--- src/rtl/vram_arbiter_pkg.sv ---
// Shared types and default constants for the VRAM port arbiter.
//   arb_state_e : arbiter FSM states
//   DEF_*       : default parameter values used by vram_arbiter
package vram_arbiter_pkg;

  localparam int unsigned DEF_ADDR_WIDTH    = 16;
  localparam int unsigned DEF_DATA_WIDTH    = 16;
  localparam int unsigned DEF_ACCESS_CYCLES = 2;
  localparam int unsigned DEF_MPU_MAX_WAIT  = 4;
  localparam int unsigned BE_WIDTH          = 2;

  typedef enum logic [1:0] {
    ST_IDLE = 2'd0,
    ST_REN  = 2'd1,
    ST_MPU  = 2'd2
  } arb_state_e;

endpackage

--- src/rtl/vram_wait_counter.sv ---
// Saturating starvation counter: counts renderer grants made while the MPU
// is pending and flags when the MPU must be served next.
//   clk, rst_n  : clock, async active-low reset
//   inc         : count one renderer grant (ignored at the limit)
//   clr         : clear on an MPU grant (wins over inc)
//   at_limit_c  : count has reached MAX_WAIT (combinational)
module vram_wait_counter #(
  parameter int unsigned MAX_WAIT = 4
) (
  input  logic clk,
  input  logic rst_n,
  input  logic inc,
  input  logic clr,
  output logic at_limit_c
);

  localparam int unsigned W = $clog2(MAX_WAIT + 1);

  logic [W-1:0] count_q;

  assign at_limit_c = (count_q >= W'(MAX_WAIT));

  // Count register: clear has priority, increment saturates at the limit
  always_ff @(posedge clk or negedge rst_n) begin
    if (!rst_n) begin
      count_q <= '0;
    end else if (clr) begin
      count_q <= '0;
    end else if (inc && !at_limit_c) begin
      count_q <= count_q + W'(1);
    end
  end

endmodule

--- src/rtl/vram_arbiter.sv ---
// Clocked arbiter for the single external VRAM port, shared between the MPU
// bus and the renderer. Grants whole fixed-length accesses with registered
// strobes; renderer has priority, bounded by a starvation counter.
//   clk, _reset                      : clock, async active-low reset
//   _mpu_en/_mpu_rd/_mpu_wr/_mpu_be  : MPU request, direction, byte enables
//   mpu_addr, mpu_data_in            : MPU address / write data
//   mpu_rd_data, mpu_ready           : MPU read data, done (held until _mpu_en high)
//   ren_req, ren_addr                : renderer read request (level) / address
//   ren_ack, ren_data                : renderer one-cycle ack / read data
//   _vram_en/_vram_rd/_vram_wr/_vram_be, vram_addr : registered VRAM controls
//   vram_data_out, vram_data_oe, vram_data_in      : VRAM data bus halves
module vram_arbiter
  import vram_arbiter_pkg::*;
#(
  parameter int unsigned ADDR_WIDTH    = DEF_ADDR_WIDTH,
  parameter int unsigned DATA_WIDTH    = DEF_DATA_WIDTH,
  parameter int unsigned ACCESS_CYCLES = DEF_ACCESS_CYCLES,
  parameter int unsigned MPU_MAX_WAIT  = DEF_MPU_MAX_WAIT
) (
  input  logic                  clk,
  input  logic                  _reset,
  input  logic                  _mpu_en,
  input  logic                  _mpu_rd,
  input  logic                  _mpu_wr,
  input  logic [BE_WIDTH-1:0]   _mpu_be,
  input  logic [ADDR_WIDTH-1:0] mpu_addr,
  input  logic [DATA_WIDTH-1:0] mpu_data_in,
  output logic [DATA_WIDTH-1:0] mpu_rd_data,
  output logic                  mpu_ready,
  input  logic                  ren_req,
  input  logic [ADDR_WIDTH-1:0] ren_addr,
  output logic                  ren_ack,
  output logic [DATA_WIDTH-1:0] ren_data,
  output logic                  _vram_en,
  output logic                  _vram_rd,
  output logic                  _vram_wr,
  output logic [BE_WIDTH-1:0]   _vram_be,
  output logic [ADDR_WIDTH-1:0] vram_addr,
  output logic [DATA_WIDTH-1:0] vram_data_out,
  output logic                  vram_data_oe,
  input  logic [DATA_WIDTH-1:0] vram_data_in
);

  localparam int unsigned CNT_W = $clog2(ACCESS_CYCLES + 1);

  arb_state_e            state_q, state_d;
  logic [CNT_W-1:0]      cnt_q, cnt_d;
  logic                  vram_en_q, vram_en_d;
  logic                  vram_rd_q, vram_rd_d;
  logic                  vram_wr_q, vram_wr_d;
  logic [BE_WIDTH-1:0]   vram_be_q, vram_be_d;
  logic [ADDR_WIDTH-1:0] vram_addr_q, vram_addr_d;
  logic [DATA_WIDTH-1:0] wdata_q, wdata_d;
  logic                  oe_q, oe_d;
  logic                  ren_ack_q, ren_ack_d;
  logic [DATA_WIDTH-1:0] ren_data_q, ren_data_d;
  logic                  done_q, done_d;
  logic [DATA_WIDTH-1:0] mpu_rd_data_q, mpu_rd_data_d;

  logic mpu_pending;
  logic wait_inc;
  logic wait_clr;
  logic wait_at_limit;

  // done blocks re-issue until the MPU releases _mpu_en
  assign mpu_pending = ~_mpu_en & ~done_q & (~_mpu_rd | ~_mpu_wr);

  vram_wait_counter #(
    .MAX_WAIT (MPU_MAX_WAIT)
  ) u_wait_counter (
    .clk        (clk),
    .rst_n      (_reset),
    .inc        (wait_inc),
    .clr        (wait_clr),
    .at_limit_c (wait_at_limit)
  );

  // Next-state and registered-output logic
  always_comb begin
    state_d       = state_q;
    cnt_d         = cnt_q;
    vram_en_d     = vram_en_q;
    vram_rd_d     = vram_rd_q;
    vram_wr_d     = vram_wr_q;
    vram_be_d     = vram_be_q;
    vram_addr_d   = vram_addr_q;
    wdata_d       = wdata_q;
    oe_d          = oe_q;
    ren_ack_d     = 1'b0;
    ren_data_d    = ren_data_q;
    done_d        = _mpu_en ? 1'b0 : done_q;
    mpu_rd_data_d = mpu_rd_data_q;
    wait_inc      = 1'b0;
    wait_clr      = 1'b0;

    case (state_q)
      ST_IDLE: begin
        if (ren_req && (!mpu_pending || !wait_at_limit)) begin
          state_d     = ST_REN;
          cnt_d       = CNT_W'(ACCESS_CYCLES);
          vram_en_d   = 1'b0;
          vram_rd_d   = 1'b0;
          vram_wr_d   = 1'b1;
          vram_be_d   = '0;
          vram_addr_d = ren_addr;
          oe_d        = 1'b0;
          wait_inc    = mpu_pending;
        end else if (mpu_pending) begin
          // rd and wr both low counts as a write
          state_d     = ST_MPU;
          cnt_d       = CNT_W'(ACCESS_CYCLES);
          vram_en_d   = 1'b0;
          vram_rd_d   = ~_mpu_wr;
          vram_wr_d   = _mpu_wr;
          vram_be_d   = _mpu_be;
          vram_addr_d = mpu_addr;
          oe_d        = ~_mpu_wr;
          if (!_mpu_wr) begin
            wdata_d = mpu_data_in;
          end
          wait_clr    = 1'b1;
        end
      end

      ST_REN, ST_MPU: begin
        if (cnt_q == CNT_W'(1)) begin
          state_d   = ST_IDLE;
          vram_en_d = 1'b1;
          vram_rd_d = 1'b1;
          vram_wr_d = 1'b1;
          vram_be_d = '1;
          oe_d      = 1'b0;
          if (state_q == ST_REN) begin
            ren_data_d = vram_data_in;
            ren_ack_d  = 1'b1;
          end else begin
            if (!vram_rd_q) begin
              mpu_rd_data_d = vram_data_in;
            end
            done_d = 1'b1;
          end
        end else begin
          cnt_d = cnt_q - CNT_W'(1);
        end
      end

      default: begin
        state_d = ST_IDLE;
      end
    endcase
  end

  // State and output registers
  always_ff @(posedge clk or negedge _reset) begin
    if (!_reset) begin
      state_q       <= ST_IDLE;
      cnt_q         <= '0;
      vram_en_q     <= 1'b1;
      vram_rd_q     <= 1'b1;
      vram_wr_q     <= 1'b1;
      vram_be_q     <= '1;
      vram_addr_q   <= '0;
      wdata_q       <= '0;
      oe_q          <= 1'b0;
      ren_ack_q     <= 1'b0;
      ren_data_q    <= '0;
      done_q        <= 1'b0;
      mpu_rd_data_q <= '0;
    end else begin
      state_q       <= state_d;
      cnt_q         <= cnt_d;
      vram_en_q     <= vram_en_d;
      vram_rd_q     <= vram_rd_d;
      vram_wr_q     <= vram_wr_d;
      vram_be_q     <= vram_be_d;
      vram_addr_q   <= vram_addr_d;
      wdata_q       <= wdata_d;
      oe_q          <= oe_d;
      ren_ack_q     <= ren_ack_d;
      ren_data_q    <= ren_data_d;
      done_q        <= done_d;
      mpu_rd_data_q <= mpu_rd_data_d;
    end
  end

  assign _vram_en      = vram_en_q;
  assign _vram_rd      = vram_rd_q;
  assign _vram_wr      = vram_wr_q;
  assign _vram_be      = vram_be_q;
  assign vram_addr     = vram_addr_q;
  assign vram_data_out = wdata_q;
  assign vram_data_oe  = oe_q;
  assign ren_ack       = ren_ack_q;
  assign ren_data      = ren_data_q;
  assign mpu_ready     = done_q;
  assign mpu_rd_data   = mpu_rd_data_q;

endmodule

--- config.mk ---
export PLATFORM = ihp-sg13g2
export DESIGN_NAME = vram_arbiter
export DESIGN_NICKNAME = d
export VERILOG_FILES = /design/src/rtl/vram_arbiter_pkg.sv /design/src/rtl/vram_wait_counter.sv /design/src/rtl/vram_arbiter.sv
export SDC_FILE = /design/constraint.sdc
export NUM_CORES = 1
export LEC_CHECK = 0
export ABC_CLOCK_PERIOD_IN_PS = 1600
export BUFFER_PORTS_ARGS = -buffer_cell sg13g2_buf_2
export CAP_MARGIN = 10
export CORE_ASPECT_RATIO = 0.6
export CORE_MARGIN = 20
export CORE_UTILIZATION = 45
export CTS_BUF_LIST = sg13g2_buf_8
export DETAILED_ROUTE_END_ITERATION = 7
export GPL_TIMING_DRIVEN = 0
export PLACE_DENSITY = 0.71
export SYNTH_ARGS = -nofsm -noshare
export SYNTH_HDL_FRONTEND = slang
export SYNTH_HIERARCHICAL = 1
export SYNTH_SLANG_ARGS = --single-unit
--- constraint.sdc ---
create_clock -name clk -period 1.6 [get_ports clk]
set_clock_uncertainty 0.2 [all_clocks]
set_input_delay 0.24 -clock clk [delete_from_list [all_inputs] [get_ports clk]]
set_output_delay 0.24 -clock clk [all_outputs]
set_load 0.01 [all_outputs]
# == After elaboration in Yosys (flattened, before gate mapping) ==
# Index checks and enable logic that the tools add are counted.
# op_classes
reduce_logical,17
n_addsub,2
n_bitwise,10
n_eq_ne,6
n_lt_le_gt_ge,1
muxes,39
# op_table
cell,n
$mux W16,2
$mux W1,20
$mux W2,8
$pmux W2 S2,3
$reduce_and A3 Y1,3
$pmux W1 S2,4
$reduce_and A4 Y1,2
$not A1 Y1,7
$mux W3,2
$reduce_bool A2 Y1,3
$eq A2 B1 Y1 const B,2
$ne A2 B2 Y1 const B,2
$reduce_and A2 Y1,2
$add A3 B1 Y3 const B,1
$ge A3 B3 Y1 const B,1
$ne A3 B3 Y1 const B,1
$and A1 B1 Y1,2
$eq A2 B2 Y1 const B,1
$logic_and A1 B1 Y1,2
$logic_not A1 Y1,2
$logic_not A2 Y1,1
$reduce_or A2 Y1,1
$sub A2 B1 Y2 const B,1
$logic_or A1 B1 Y1,1
$or A1 B1 Y1,1
# word_totals
wordCells,89
regBits,79
input_bits,72
out_inout_bits,72

# == Depth between registers and ports, before layout ==
# depth
depth_word,11
depth_mapped,7
ltp_nobuf,7

# == Hierarchy ==
# The synthesis kept the hierarchy.
# modules_own_cells
mod,instances,seq_area_each_um2,cells_each,area_each_um2
vram_arbiter,1,3723.1,263,5786.0
vram_wait_counter,1,147.0,12,235.9

# == Worst setup path after synthesis ==
# No wires, ideal clock.
# synth_path
path_type,flip-flop to flip-flop
startpoint,register cnt_q[0]
endpoint,"register ren_data_q[10], in the netlist ren_data[10]"
path_stages_with_launch,6
path_slack_ns,0.263
t_arrival_ns,1.015
period_less_slack_ns,1.337
n_path_buf,2
setup_ns,0.122
t_required_ns,1.278
path_cell_list,dfrbpq_1 > nor2b_1 > and2_1 > buf_1 > buf_2 > mux2_1
# synth_via
elab_chain_cells,2
# synth_rtl
item,line_no,source
start: declaration,vram_arbiter.sv:47,"logic [CNT_W-1:0] cnt_q, cnt_d;"
start signal: assignment,vram_arbiter.sv:171,cnt_q <= cnt_d;
$eq A2 B1 Y1,vram_arbiter.sv:126,if (cnt_q == CNT_W'(1)) begin
$reduce_and A3 Y1 (no source line),n/a,
end signal: assignment,vram_arbiter.sv:180,ren_data_q <= ren_data_d;
end: declaration,vram_arbiter.sv:56,"logic [DATA_WIDTH-1:0] ren_data_q, ren_data_d;"
# No other way between the ends.
# A chain may end at the register's enable or synchronous reset.

# == Worst setup path in the final report ==
# layout_path
startpoint,register state_q[1]
endpoint,"register wdata_q[9], in the netlist vram_data_out[9]"
# layout_via
elab_chain_cells,2
# layout_rtl
item,line_no,source
start: declaration,vram_arbiter.sv:46,"arb_state_e state_q, state_d;"
start signal: assignment,vram_arbiter.sv:170,state_q <= state_d;
$logic_not A2 Y1,vram_arbiter.sv:96,case (state_q)
$reduce_and A4 Y1 (no source line),n/a,
end signal: assignment,vram_arbiter.sv:177,wdata_q <= wdata_d;
end: declaration,vram_arbiter.sv:53,"logic [DATA_WIDTH-1:0] wdata_q, wdata_d;"
# No other way between the ends.

==> results.sh <==
export IMPL_slew_viol_final=0
export IMPL_dp_cells=440
export IMPL_drtAntennaViolNets=0
export IMPL_worstReg2RegEnd="vram_data_out[9]"
export IMPL_grt_total_usage=0.08450
export IMPL_final_common_cell="buf_2"
export IMPL_place_congestion=0.6103
export IMPL_fin_crit_sh=0.9688
export IMPL_path_cells="buf_4 > buf_2 > nor2_2 > nand4_1 > buf_1 > nor2_2 > buf_8 > buf_4 > mux2_1"
export IMPL_cts_root_buffer="buf_8"
export IMPL_ys_seq_area_frac=0.6427
export IMPL_yosys_warnings=4
export IMPL_clk_pin_slew_ps=30
export IMPL_fillCellCount=534
export IMPL_cts_tree="built"
export IMPL_htreeDepth=4
export IMPL_max_stage_delay_ps=180
export IMPL_crit_end="vram_data_out[9]"
export IMPL_initial_core_util=0.4867
export IMPL_viasPerCell=5.553
export IMPL_synth_seq_cells=79
export IMPL_core_area_um2=12370
export IMPL_vias=2793
export IMPL_die_w_um=189.3
export IMPL_drv_cap=0
export IMPL_dieArea_um2=24540
export IMPL_worstHoldPathType="in2reg"
export IMPL_port_buffers=143
export IMPL_antenna_cells=0
export IMPL_cp_data_required_time_ps=1510
export IMPL_cts_made_buffers=17
export IMPL_leakage_nw=312.9
export IMPL_crit_type="reg2reg"
export IMPL_overflow=0
export IMPL_grt_max_degree=17
export IMPL_status="complete, but fails checks"
export IMPL_slew_headroom=0.8439
export IMPL_tapCellCount=0
export IMPL_cp_max_fo=8
export IMPL_r2r_cells=9
export IMPL_crit_arrival_ps=1460
export IMPL_synthToLayoutAreaGrowth_pct=43.21
export IMPL_synth_fp_nets=347
export IMPL_post_synth_cell_area_avg_um2=21.90
export IMPL_cp_buffers_inverters=5
export IMPL_drc=0
export IMPL_cts_sinks=79
export IMPL_hold_violations=0
export IMPL_cts_path_max_buffers=2
export IMPL_cp_start_kind="flip-flop"
export IMPL_whs_ps=11.25
export IMPL_clock_latency_ps=230
export IMPL_r2r_start="state_q[1]"
export IMPL_clock_fmax_mhz=645.1
export IMPL_synthCells=275
export IMPL_drv_fanout=1
export IMPL_cp_startpoint="state_q[1]"
export IMPL_worstMarginPinSlew_ps=391.4
export IMPL_hpwl_um=11340
export IMPL_crit_path_top_delay_cell="mux2_1"
export IMPL_wire_per_inst_um=30.97
export IMPL_vdd_drop_max_mv=7.836
export IMPL_crit_family="buffers and inverters"
export IMPL_reg2reg_slack_ps=50
export IMPL_worst_path_stages=9
export IMPL_num_rows=22
export IMPL_num_nets_final=576
export IMPL_io_pins=144
export IMPL_drt_iter0_drc=151
export IMPL_violations="fanout limit"
export IMPL_layout_drive_gt1_share=0.3559
export IMPL_setup_viol=0
export IMPL_netlist_area_um2=6022
export IMPL_die_h_um=129.6
export IMPL_antenna_found_initial=0
export IMPL_final_cell_mix="buf_2 (153), dfrbpq_1 (79), mux2_1 (48)"
export IMPL_fin_cells=503
export IMPL_grt_pass1_vias=3065
export IMPL_drt_pass1_iter_count=4
export IMPL_hp_start="mpu_data_in[6]"
export IMPL_worstSetupEndpointType="flip-flop"
export IMPL_routed_wl_um=15580
export IMPL_post_route_min_period_ps=1550
export IMPL_power_density_nw_per_um2=899.8
export IMPL_grt_pass1_wl_um=23010
export IMPL_yosysUniqueCellTypes=27
[how the worst min path moves through the flow]
stage          slack [ps]  depth (start not counted)           endpoint
6_report               10                          2   vram_data_out[6]
5_1_grt               0.1                          2  vram_data_out[12]
4_1_cts               0.6                          2   vram_data_out[1]
3_5_place_dp           90                          2           _vram_wr
3_3_place_gp           90                          2        _vram_be[1]
2_1_floorplan          70                          2           _vram_wr
[where the power goes]
group | switching (mW) | internal, mW | total (mW)
registers | 0.331 | 3.95 | 4.28
clock network | 0.505 | 0.774 | 1.28
logic | 1.02 | 1.18 | 2.20
total | 1.85 | 5.91 | 7.76
[sequential cells by signal (all words and copies together), names as in the netlist]
name                    cells
state_q                     2
cnt_q                       2
_vram_rd                    1
vram_data_out              16
mpu_rd_data                16
ren_data                   16
ren_ack                     1
_vram_en                    1
vram_data_oe                1
vram_addr                  16
mpu_ready                   1
_vram_be                    2
u_wait_counter/count_q      3
_vram_wr                    1
[metal layers]
| metal | track usage | vias up | routed length, um |
|---|---|---|---|
| Metal1 | - | 1446 | - |
| Metal2 | 0.1950 | 1283 | 7691 |
| Metal3 | 0.1458 | 64 | 7530 |
| Metal4 | 0.002505 | 0 | 355 |
| Metal5 | 0 | - | 0 |
[synthesized netlist by cell type, drive strengths merged]
cell    number  area, um2
nor2b        8      72.58
nand4        1      10.89
xor2         1      14.52
nand3b       2      25.40
o21ai        8      72.58
nor4         1      10.89
buf         13      121.6
nand3        3      27.22
or2          1      9.072
a221oi      16      232.2
a21oi        6      54.43
nor3         1      9.072
a21o         3      38.10
a22oi        4      43.39
inv         41      223.2
and3         1      12.70
mux2        48      870.9
nor2        24      181.4
xnor2        1      14.52
dfrbpq      79       3870
nand2b       5      45.36
and2         2      18.14
nand2        6      43.55
[timing repair]
| action | in CTS | in global routing |
|---|---|---|
| setup buffers | 2 | 3 |
| endpoints found under the hold margin | 27 | 2 |
| hold buffers | 39 | 2 |
| cloned | 0 | 0 |
| gates resized for setup | 9 | 6 |
| pin swaps | 2 | 1 |
| setup endpoints to repair | 29 | 50 |
[through the flow]
stage / total power, mW / cell area [um2] / util / setup WS [ps] / setup TNS, ps
final: 7.760 / 8624 / 0.6969 / 49.91 / 0
after global routing: 8.134 / 8624 / 0.6969 / -23.02 / -117.9
after CTS: 7.776 / 8551 / 0.6911 / 1.316 / 0
after detailed placement: 6.407 / 7479 / 0.6044 / -379.8 / -5527
after global placement: 6.293 / 7319 / 0.5915 / -80.58 / -4711
after floorplan: 5.307 / 6022 / - / 262.7 / 0
[kinds of logic (layout without fill, tap and decap cells)]
kind of cell | count (synthesis) | after routing | share of synthesized area
compound gates | 37 | 37 | 0.07319
xor+xnor | 2 | 2 | 0.004821
buf+inv | 54 | 282 | 0.05725
flops | 79 | 79 | 0.6427
mux | 48 | 48 | 0.1446
simple gates | 55 | 55 | 0.07743
[layout make-up]
type | instances | area [um2] | area share
Clock inverter | 1 | 5.443 | 0.0006312
Timing Repair Buffer | 211 | 2190 | 0.2539
Inverter | 41 | 223.2 | 0.02588
Sequential cell | 79 | 3870 | 0.4488
Buffer | 12 | 116.1 | 0.01347
Multi-Input combinational cell | 142 | 1818 | 0.2108
Clock buffer | 17 | 401.0 | 0.04650
No activity file was read; power rests on OpenSTA's default activity.
